### config.mk
export PLATFORM = asap7
export DESIGN_NAME = mem_write_ctrl
export DESIGN_NICKNAME = d
export VERILOG_FILES = /design/src/rtl/cpu_mem_pkg.sv /design/src/rtl/store_align.sv /design/src/rtl/mem_write_ctrl.sv
export SDC_FILE = /design/constraint.sdc
export NUM_CORES = 1
export LEC_CHECK = 0
export BUFFER_PORTS_ARGS = -buffer_cell BUFx2_ASAP7_75t_R
export CAP_MARGIN = 20
export CORE_MARGIN = 1.5
export CORE_UTILIZATION = 40
export CORNER = WC
export CTS_CLUSTER_DIAMETER = 40
export DETAILED_ROUTE_END_ITERATION = 12
export PLACE_DENSITY = 0.72
export SETUP_SLACK_MARGIN = 50.0
export SYNTH_ARGS = -nofsm -noshare
export SYNTH_HDL_FRONTEND = slang
export SYNTH_SLANG_ARGS = --single-unit
### constraint.sdc
# times in ps, capacitances in fF
create_clock -name clk -period 390 [get_ports clk]
set_input_delay 39 -clock clk [delete_from_list [all_inputs] [get_ports clk]]
set_output_delay 39 -clock clk [all_outputs]
set_load 1 [all_outputs]
### src/rtl/cpu_mem_pkg.sv
// Shared encodings for the multicycle CPU data-memory path.
// Size codes follow the store/load funct3-derived encoding used by the control unit.
package cpu_mem_pkg;

    localparam logic [1:0] SZ_BYTE = 2'b00;
    localparam logic [1:0] SZ_HALF = 2'b01;
    localparam logic [1:0] SZ_WORD = 2'b10;

    localparam logic [3:0] BE_WORD = 4'b1111;

    localparam int WAIT_CNT_W = 8;

    typedef enum logic {
        ST_IDLE  = 1'b0,
        ST_WRITE = 1'b1
    } wr_state_e;

endpackage

### src/rtl/store_align.sv
// Combinational lane alignment for stores: replicates data across byte lanes,
// builds byte enables and flags misaligned or illegal-size accesses.
module store_align
    import cpu_mem_pkg::*;
(
    input  logic [1:0]  size,
    input  logic [1:0]  addr,
    input  logic [31:0] data,
    output logic [31:0] wdata,
    output logic [3:0]  be,
    output logic        misaligned
);

    // Each lane picks its source byte; byte enables decide which lanes land.
    genvar gi;
    generate
        for (gi = 0; gi < 4; gi++) begin : g_lane
            assign wdata[8*gi +: 8] = (size == SZ_WORD) ? data[8*gi +: 8]       :
                                      (size == SZ_HALF) ? data[8*(gi % 2) +: 8] :
                                                          data[7:0];
        end
    endgenerate

    always_comb begin
        be         = 4'b0000;
        misaligned = 1'b0;
        case (size)
            SZ_BYTE: be = 4'b0001 << addr;
            SZ_HALF: begin
                be         = addr[1] ? 4'b1100 : 4'b0011;
                misaligned = addr[0];
            end
            SZ_WORD: begin
                be         = BE_WORD;
                misaligned = (addr != 2'b00);
            end
            default: misaligned = 1'b1;
        endcase
    end

endmodule

### src/rtl/mem_write_ctrl.sv
// Store-side memory controller: latches one aligned write, holds it until
// mem_ack or a bounded timeout, and pulses done/err back to the control FSM.
module mem_write_ctrl
    import cpu_mem_pkg::*;
#(
    parameter int ADDR_W   = 32,
    parameter int WAIT_MAX = 15
) (
    input  logic              clk,
    input  logic              rst,
    input  logic              st_req,
    input  logic [ADDR_W-1:0] st_addr,
    input  logic [31:0]       st_data,
    input  logic [1:0]        st_size,
    output logic              st_busy,
    output logic              st_done,
    output logic              st_err,
    output logic              mem_we,
    output logic [ADDR_W-1:0] mem_addr,
    output logic [31:0]       mem_wdata,
    output logic [3:0]        mem_be,
    input  logic              mem_ack
);

    localparam logic [WAIT_CNT_W-1:0] CNT_LAST = WAIT_CNT_W'(WAIT_MAX - 1);

    wr_state_e             state_reg, state_next;
    logic [WAIT_CNT_W-1:0] cnt_reg, cnt_next;
    logic                  we_reg, we_next;
    logic                  busy_reg, busy_next;
    logic                  done_reg, done_next;
    logic                  err_reg, err_next;
    logic [ADDR_W-1:0]     addr_reg, addr_next;
    logic [31:0]           wdata_reg, wdata_next;
    logic [3:0]            be_reg, be_next;

    logic [31:0] align_wdata;
    logic [3:0]  align_be;
    logic        align_mis;

    store_align u_align (
        .size       (st_size),
        .addr       (st_addr[1:0]),
        .data       (st_data),
        .wdata      (align_wdata),
        .be         (align_be),
        .misaligned (align_mis)
    );

    always_ff @(posedge clk) begin
        if (rst) begin
            state_reg <= ST_IDLE;
            cnt_reg   <= '0;
            we_reg    <= 1'b0;
            busy_reg  <= 1'b0;
            done_reg  <= 1'b0;
            err_reg   <= 1'b0;
            addr_reg  <= '0;
            wdata_reg <= '0;
            be_reg    <= '0;
        end else begin
            state_reg <= state_next;
            cnt_reg   <= cnt_next;
            we_reg    <= we_next;
            busy_reg  <= busy_next;
            done_reg  <= done_next;
            err_reg   <= err_next;
            addr_reg  <= addr_next;
            wdata_reg <= wdata_next;
            be_reg    <= be_next;
        end
    end

    always_comb begin
        state_next = state_reg;
        cnt_next   = cnt_reg;
        we_next    = we_reg;
        busy_next  = busy_reg;
        done_next  = 1'b0;
        err_next   = 1'b0;
        addr_next  = addr_reg;
        wdata_next = wdata_reg;
        be_next    = be_reg;
        case (state_reg)
            ST_IDLE: begin
                if (st_req) begin
                    if (align_mis) begin
                        err_next = 1'b1;
                    end else begin
                        addr_next  = {st_addr[ADDR_W-1:2], 2'b00};
                        wdata_next = align_wdata;
                        be_next    = align_be;
                        we_next    = 1'b1;
                        busy_next  = 1'b1;
                        cnt_next   = '0;
                        state_next = ST_WRITE;
                    end
                end
            end
            ST_WRITE: begin
                // Ack is tested first so it beats a coincident timeout.
                if (mem_ack) begin
                    we_next    = 1'b0;
                    busy_next  = 1'b0;
                    done_next  = 1'b1;
                    state_next = ST_IDLE;
                end else if (cnt_reg == CNT_LAST) begin
                    we_next    = 1'b0;
                    busy_next  = 1'b0;
                    err_next   = 1'b1;
                    state_next = ST_IDLE;
                end else begin
                    cnt_next = cnt_reg + 8'd1;
                end
            end
            default: state_next = ST_IDLE;
        endcase
    end

    assign st_busy   = busy_reg;
    assign st_done   = done_reg;
    assign st_err    = err_reg;
    assign mem_we    = we_reg;
    assign mem_addr  = addr_reg;
    assign mem_wdata = wdata_reg;
    assign mem_be    = be_reg;

endmodule
==> results of run 1 <==
## where the power goes
part | switching (mW) | internal [mW]
clock | 0.0662 | 0.0600
combinational | 0.0424 | 0.0584
sequential | 0.00924 | 0.204
## what timing repair did
item                       4_1_cts  5_1_grt
resized for setup                8       21
hold buffers                    42        0
setup endpoints to repair       58       66
pin swaps                        3        6
setup buffers                    3       11
cloned                           0        2
hold endpoints to repair        43        0
## worst max path at each step
stage                                      end  slack, ps  depth (start not counted)
global placement    mem_wdata[27]$_SDFFE_PP0P_         37                          7
global route           cnt_reg[3]$_SDFFE_PP0P_         40                          6
floorplan              cnt_reg[4]$_SDFFE_PP0P_         45                          5
CTS                  mem_wdata[7]$_SDFFE_PP0P_         43                          6
detailed placement   mem_addr[10]$_SDFFE_PP0P_         29                          7
finish                 cnt_reg[6]$_SDFFE_PP0P_         50                          5
## critical path: stages, from the launching register on
cell and delay [ps]:
DFFHQNx1 104, BUFx3 43, OR2x6 42, OR4x1 69, AOI21x1 20, OA31x2 42
## cell usage in the layout, fill, tap and decap left out, types with 3 or more instances in the layout
cell        n
AO221x1     8
INVx1      76
AOI21x1     4
DFFHQNx1   78
BUFx4       9
AND2x2     12
BUFx2     199
OA211x2    68
OR3x1       4
AND3x1     17
BUFx12f     6
BUFx6f      6
NAND2x1    71
AO21x1     23
BUFx4f      4
OR4x1       3
OA21x2      3
## logic make-up (layout without fill, tap and decap cells)
group / Yosys count / in the layout
and+or+nand+nor: 120 / 120
buffers and inverters: 174 / 308
xor gates and xnor gates: 3 / 3
AOI/OAI and AO/OA: 110 / 110
other: 1 / 2
DFF: 78 / 78
## cell type report
type | instances | area (um^2)
timing repair buffer | 215 | 17.4
tie | 2 | 0.0875
inverter | 77 | 3.38
fill | 727 | 70.4
clock inverter | 3 | 0.277
multi-input combinational | 233 | 24.0
clock buffer | 13 | 1.56
tap | 88 | 2.57
sequential | 78 | 22.7
## stage by stage
stage | power [mW] | cells | utilization [%]
floorplan | 0.295 | 487 | -
global placement | 0.309 | 635 | 45.2
detailed placement | 0.310 | 635 | 45.2
CTS | 0.438 | 696 | 49.1
global route | 0.456 | 709 | 50.6
finish | 0.441 | 709 | 50.6
## cell usage after synthesis, drive strengths merged, types with 3 or more instances
cell and n:
BUF 97, OR2 3, OR3 4, OR4 3
OA211 68, NAND2 71, OA21 3, AOI21 4
AO21 25, INV 77, AND3 17, AND2 13
AO221 8, DFFHQN 78
## metal layers
| metal | wire, um | part of all wire (%) |
|---|---|---|
| M2 | 517 | 39 |
| M3 | 569 | 43 |
| M4 | 175 | 13 |
| M5 | 50 | 3.8 |
| M6 | 0 | 0 |
| M7 | 0 | 0 |
==> results.json, run 1 <==
{
  "status": "completed",
  "leak_nw": 917,
  "synth_top_area_share_pct": 39.2,
  "overflow_left_after_global_routing": 0,
  "fin_hold_ws_ps": 11.0,
  "detail_route.wl_per_cell_um": 1.85,
  "timing.reg2reg.setup_slack_ps": 50,
  "top_cells_by_area_in_the_synthesized_netlist": "DFFHQNx1 39%, OA211x2 14%, NAND2x1 11%",
  "slew_headroom_pct": 64.8,
  "regToRegStartpoint": "state_reg$_SDFF_PP0_",
  "setup_slack_ps": 50.0,
  "worst-r2r-cell-count": 5,
  "drc": 0,
  "vdd_drop_max_mv": 1.81,
  "synth_simple_gate_area_share_pct": 18.6,
  "timing.max_cap.violations": 0,
  "critical_path.startpoint": "state_reg$_SDFF_PP0_",
  "fmaxAchievable_mhz": 2940,
  "area_delta_synth_final_pct": 24.1,
  "finalCritPeriodShare_pct": 87.2,
  "hold_class": "input pin to register",
  "synth_async_sr_flop_share_pct": 0,
  "timing_worst_setup_path_type": "register to register",
  "ios": 142,
  "post_detailed_placement_cell_area_um2": 64.4,
  "dp_worst_setup_slack_ps": 29.0,
  "gp_congestion": 0.568,
  "clk_path_buf_depth": 2,
  "crit_path_arrival_time_ps": 413,
  "ys.warnings.count": 1,
  "postSynthAreaPerCell_um2": 0.119,
  "vias": 4398,
  "drt.antenna.violating_nets": 0,
  "cts_made_buffers": 9,
  "numPortBuffers": 139,
  "synth_compound_gate_area_share_pct": 21.4,
  "yosys_most_used_dff": "DFFHQNx1",
  "syn_area_um2": 58.0,
  "route.detailed.vias_per_inst": 6.20,
  "finalWirelength_um": 1310,
  "worst_hold_path.endpoint": "st_err$_SDFF_PP0_",
  "timing.final.hold_violations": 0,
  "cts_max_level": 3,
  "core_area_um2": 142,
  "num_antenna_cells": 0,
  "largest_reg_flops": 32,
  "critPathCaptureType": "register",
  "worst_clock_skew_ps": 5.64,
  "m3_usage_pct": 12.3,
  "finalNetCount": 686,
  "slew_violations": 0,
  "fraction_of_final_layout_cells_sized_beyond_drive_strength_1_pct": 52.5,
  "std_cell_rows": 44,
  "main_combinational_cell_family_by_area_after_synthesis": "compound AO/OA/AOI/OAI gates",
  "die_y_um": 15.0,
  "worst_ep_required_time_ps": 463,
  "power_density_nw_per_um2": 6130,
  "grt_setup_unrepaired": "yes",
  "crit_fanout": 4,
  "clkLatencyLatePin_ps": 93,
  "grt_use_m4_pct": 4.16,
  "synthAdderAreaFrac_pct": 0,
  "worstReg2RegEnd": "cnt_reg[6]$_SDFFE_PP0P_",
  "yosysSeqAreaShare_pct": 39.2,
  "total_negative_slack_ps": 0,
  "netlist_instances": 486,
  "initial_utilization_pct": 40.8,
  "yosysTopAreaCell": "DFFHQNx1",
  "min_path_cells": 3,
  "worst_setup_hold_path_clk_slew_ps": 36,
  "die-area_um2": 226,
  "grt_pass1_wl_um": 2050,
  "setup_viol": 0,
  "tightestPinTransition_ps": 113,
  "cts.root.buffer_cell": "BUFx4",
  "ys_types": 28,
  "critPathLaunchType": "register",
  "clkSinkCount": 78,
  "dp_hpwl_um": 963,
  "chipWidth_um": 15.0,
  "grt_util_m2_pct": 15.0,
  "via_count_of_the_first_global_routing_pass": 4263,
  "grt_use_total_pct": 6.90,
  "synth_xor_xnor_area_share_pct": 0.829,
  "min-delay-start": "st_req",
  "detail_route.iter0.violations": 119,
  "final_cell_area_um2": 72.0,
  "cts_tree": "done",
  "drt_first_pass_iters": 3,
  "synth-seq-cells": 78,
  "grt_max_degree": 46,
  "period_minus_slack_ps": 340,
  "grt_most_used_layer": "M2"
}
Note: power is estimated with default switching activity, not from simulation.
==> run 2: changes to the inputs <==
Settings changed: CTS_BUF_LIST from default to BUFx16f_ASAP7_75t_R.
==> results.json, run 2 (synthesis gave the netlist of run 1 again) <==
{
  "drc": 0,
  "grt_max_degree": 46,
  "grt_use_total_pct": 6.68,
  "vdd_drop_max_mv": 2.56,
  "clkSinkCount": 78,
  "area_delta_synth_final_pct": 18.7,
  "ios": 142,
  "fin_hold_ws_ps": 7.49,
  "std_cell_rows": 44,
  "final_cell_area_um2": 68.9,
  "tightestPinTransition_ps": 111,
  "slew_violations": 0,
  "slew_headroom_pct": 65.3,
  "leak_nw": 879,
  "post_detailed_placement_cell_area_um2": 64.4,
  "drt.antenna.violating_nets": 0,
  "cts_made_buffers": 9,
  "grt_setup_unrepaired": "yes",
  "vias": 4166,
  "detail_route.wl_per_cell_um": 1.90,
  "most_common_cell_after_layout_fill_and_taps_aside": "BUFx2",
  "setup_viol": 0,
  "die_y_um": 15.0,
  "timing.max_cap.violations": 0,
  "fmaxAchievable_mhz": 2960,
  "power_density_nw_per_um2": 7490,
  "timing.final.hold_violations": 0,
  "timing_worst_setup_path_type": "register to register",
  "crit_fanout": 13,
  "layout.cells.most_common_list": "155 x BUFx2, 78 x DFFHQNx1, 76 x INVx1, 71 x NAND2x1, 68 x OA211x2",
  "worst_clock_skew_ps": 3.95,
  "status": "completed",
  "core_area_um2": 142,
  "worst_ep_required_time_ps": 433,
  "largest_reg_flops": 32,
  "die-area_um2": 226,
  "period_minus_slack_ps": 338,
  "fraction_of_final_layout_cells_sized_beyond_drive_strength_1_pct": 48.3,
  "gp_congestion": 0.568,
  "fin_util_pct": 48.4,
  "detail_route.iter0.violations": 127,
  "num_antenna_cells": 0,
  "crit_path_arrival_time_ps": 381,
  "drt_first_pass_iters": 3,
  "route.detailed.vias_per_inst": 6.30,
  "cts_max_level": 3,
  "total_negative_slack_ps": 0,
  "finalWirelength_um": 1260,
  "numPortBuffers": 139,
  "totalPowerFinal_mw": 0.516,
  "cts_tree": "done",
  "critPathLaunchType": "register",
  "timing.reg2reg.setup_slack_ps": 52,
  "overflow_left_after_global_routing": 0,
  "clk_path_buf_depth": 2,
  "finalNetCount": 638,
  "chipWidth_um": 15.0,
  "critPathCaptureType": "register",
  "grt_pass1_wl_um": 1970,
  "clkLatencyLatePin_ps": 65,
  "hold_class": "input pin to register",
  "finalCritPeriodShare_pct": 86.6,
  "worst_setup_hold_path_clk_slew_ps": 15,
  "via_count_of_the_first_global_routing_pass": 4041,
  "initial_utilization_pct": 40.8,
  "dp_hpwl_um": 963,
  "cts.root.buffer_cell": "BUFx16f"
}
==> run 2: cell types whose count changed in the layout (fill, tap and decap cells not counted), sizes merged <==
cell  previous run  this run
BUF            228       176
INV             80        84
==> run 2: final cells by class <==
cell class	instances	area (um^2)
Fill cell	757	73.5
Multi-Input combinational cell	233	23.8
Sequential cell	78	22.7
Timing Repair Buffer	167	12.9
Inverter	77	3.38
Clock buffer	9	2.89
Tap cell	88	2.57
Clock inverter	7	0.510
Tie cell	2	0.0875
==> run 2: final timing paths <==
check | from | to | cells after the start
max | state_reg$_SDFF_PP0_ | mem_addr[29]$_SDFFE_PP0P_ | 6
min reg2reg | st_busy$_SDFFE_PP0P_ | st_busy$_SDFFE_PP0P_ | 2
max reg2reg | state_reg$_SDFF_PP0_ | mem_addr[29]$_SDFFE_PP0P_ | 6
min | mem_ack | st_done$_SDFF_PP0_ | 2
==> run 2: repair_timing <==
item                       in CTS  in global routing
resized for setup               2                  7
pin swaps                       0                  6
setup endpoints to repair      27                 61
hold endpoints to repair        1                  0
setup buffers                   2                  6
hold buffers                    1                  0
cloned                          0                  1
==> run 2: worst max-delay path: stages (launching register included) <==
cell,delay (ps)
DFFHQNx1,97
NAND2x1,22
AO21x2,45
BUFx6f,37
BUFx2,49
NAND2x1,22
OA211x2,41
==> run 2: power by group <==
part	total, mW	switching [mW]	internal [mW]
Sequential	0.216	0.00923	0.207
Clock	0.209	0.0795	0.129
Combinational	0.0911	0.0398	0.0508
Total	0.516	0.129	0.387
==> run 2: metrics by stage <==
stage | cells | setup slack [ps]
after floorplan | 487 | 45.4
after global placement | 635 | 36.9
after detailed placement | 635 | 29.0
after CTS | 654 | 49.5
after global routing | 661 | 40.1
final | 661 | 52.4
==> run 2: per-layer routing <==
metal,vias to the layer above,GRT usage (%),wire (um)
M1,1685,-,-
M6,0,0,0
M5,0,2.26,47
M2,2130,14.6,512
M4,75,4.23,161
M7,-,0,0
M3,276,11.8,536
==> run 3: changes to the inputs <==
==> constraint.sdc (replaced) <==
# times in ps, capacitances in fF
create_clock -name clk -period 390 [get_ports clk]
set_input_delay 78 -clock clk [delete_from_list [all_inputs] [get_ports clk]]
set_output_delay 78 -clock clk [all_outputs]
set_load 1 [all_outputs]
==> results.json, run 3 (synthesis gave the netlist of run 1 again) <==
{
  "dp_worst_setup_slack_ps": 6.96,
  "worst_setup_hold_path_clk_slew_ps": 16,
  "power_density_nw_per_um2": 7700,
  "fmaxAchievable_mhz": 2970,
  "setup_slack_ps": 53.3,
  "timing.critical_path.max_delay_family": "simple AND/OR/NAND/NOR gates",
  "tightestPinTransition_ps": 104,
  "setup_viol": 0,
  "numPortBuffers": 139,
  "period_minus_slack_ps": 337,
  "timing.max_cap.violations": 0,
  "critPathCaptureType": "register",
  "overflow_left_after_global_routing": 0,
  "die-area_um2": 226,
  "cts_tree": "done",
  "series_of_cell_instances_along_the_critical_path": "BUFx3, OR3x1, OR4x1, NAND2x1, OA211x2",
  "layout.cells.most_common_list": "149 x BUFx2, 78 x DFFHQNx1, 76 x INVx1, 68 x OA211x2, 62 x NAND2x1",
  "grt_pass1_wl_um": 1920,
  "cts_max_level": 3,
  "area_delta_synth_final_pct": 20.6,
  "slew_headroom_pct": 67.6,
  "vias": 4139,
  "vdd_drop_max_mv": 2.23,
  "detail_route.wl_per_cell_um": 1.88,
  "slew_violations": 0,
  "timing.final.hold_violations": 0,
  "critical_path.n_buffers_inverters": 1,
  "crit_fanout": 3,
  "most_common_cell_after_layout_fill_and_taps_aside": "BUFx2",
  "status": "completed",
  "finalCritPeriodShare_pct": 86.3,
  "clkSinkCount": 78,
  "ios": 142,
  "timing.reg2reg.setup_slack_ps": 53,
  "finalWirelength_um": 1240,
  "finalNetCount": 638,
  "num_antenna_cells": 0,
  "worst_ep_required_time_ps": 435,
  "final_cell_area_um2": 70.0,
  "timing_worst_setup_path_type": "register to register",
  "clkLatencyLatePin_ps": 66,
  "clk_path_buf_depth": 2,
  "timing.critical_path.slowest_cell_delay_ps": 93,
  "critPathLaunchType": "register",
  "drt.antenna.violating_nets": 0,
  "route.detailed.vias_per_inst": 6.28,
  "gp_congestion": 0.559,
  "leak_nw": 905,
  "drt_first_pass_iters": 4,
  "grt_use_total_pct": 6.59,
  "crit_path_arrival_time_ps": 382,
  "initial_utilization_pct": 40.8,
  "cts_made_buffers": 9,
  "dp_hpwl_um": 986,
  "core_area_um2": 142,
  "cts.root.buffer_cell": "BUFx16f",
  "detail_route.iter0.violations": 100,
  "post_detailed_placement_cell_area_um2": 66.1,
  "grt_max_degree": 35,
  "std_cell_rows": 44,
  "total_negative_slack_ps": 0,
  "die_y_um": 15.0,
  "via_count_of_the_first_global_routing_pass": 3904,
  "chipWidth_um": 15.0,
  "fraction_of_final_layout_cells_sized_beyond_drive_strength_1_pct": 49.7,
  "critical_path_slowest_stage_cell": "DFFHQNx1",
  "totalPowerFinal_mw": 0.539,
  "worst_clock_skew_ps": 5.06,
  "drc": 0,
  "largest_reg_flops": 32,
  "grt_setup_unrepaired": "yes",
  "hold_class": "input pin to register"
}
run 3: cell types whose count changed in the layout (fill, tap and decap cells not counted), sizes merged:
cell	before	now
BUF	176	178
INV	84	80
run 3: final cells by class:
cell class,instances,area (um^2)
tap,88,2.57
clock buffer,11,3.53
inverter,77,3.38
multi-input combinational,233,24.3
clock inverter,3,0.175
sequential,78,22.7
timing repair buffer,167,13.3
tie,2,0.0875
fill,705,72.4
run 3: routing by layer:
layer	share of wire, %	global-route usage (%)	vias to the layer above	wire [um]
M1	-	-	1683	-
M5	3.9	2.19	0	49
M6	0	0	0	0
M3	42	11.7	300	525
M7	0	0	-	0
M4	14	4.18	68	171
M2	40	14.4	2088	495
run 3: final timing paths:
| path | from | cells past startpoint | endpoint |
|---|---|---|---|
| worst max register to register | state_reg$_SDFF_PP0_ | 5 | cnt_reg[4]$_SDFFE_PP0P_ |
| worst min register to register | st_busy$_SDFFE_PP0P_ | 2 | st_busy$_SDFFE_PP0P_ |
| worst max-delay path | state_reg$_SDFF_PP0_ | 5 | cnt_reg[4]$_SDFFE_PP0P_ |
| worst min-delay path | rst | 2 | st_busy$_SDFFE_PP0P_ |
run 3: power by group:
part           switching (mW)  total, mW  internal (mW)
sequential            0.00987      0.217          0.207
clock                  0.0760      0.228          0.152
combinational          0.0405     0.0941         0.0530
run 3: timing repair:
item / 4_1_cts / 5_1_grt
hold endpoints to repair: 0 / 0
setup endpoints to repair: 0 / 58
hold buffers: 0 / 0
setup buffers: 0 / 2
resized for setup: 0 / 1
run 3: through the flow:
stage	utilization [%]	cells	hold slack, ps
2_1_floorplan	-	487	69.3
3_3_place_gp	46.4	643	97.6
3_5_place_dp	46.4	643	101
4_1_cts	49.0	657	37.8
5_1_grt	49.2	659	37.2
6_report	49.2	659	37.5
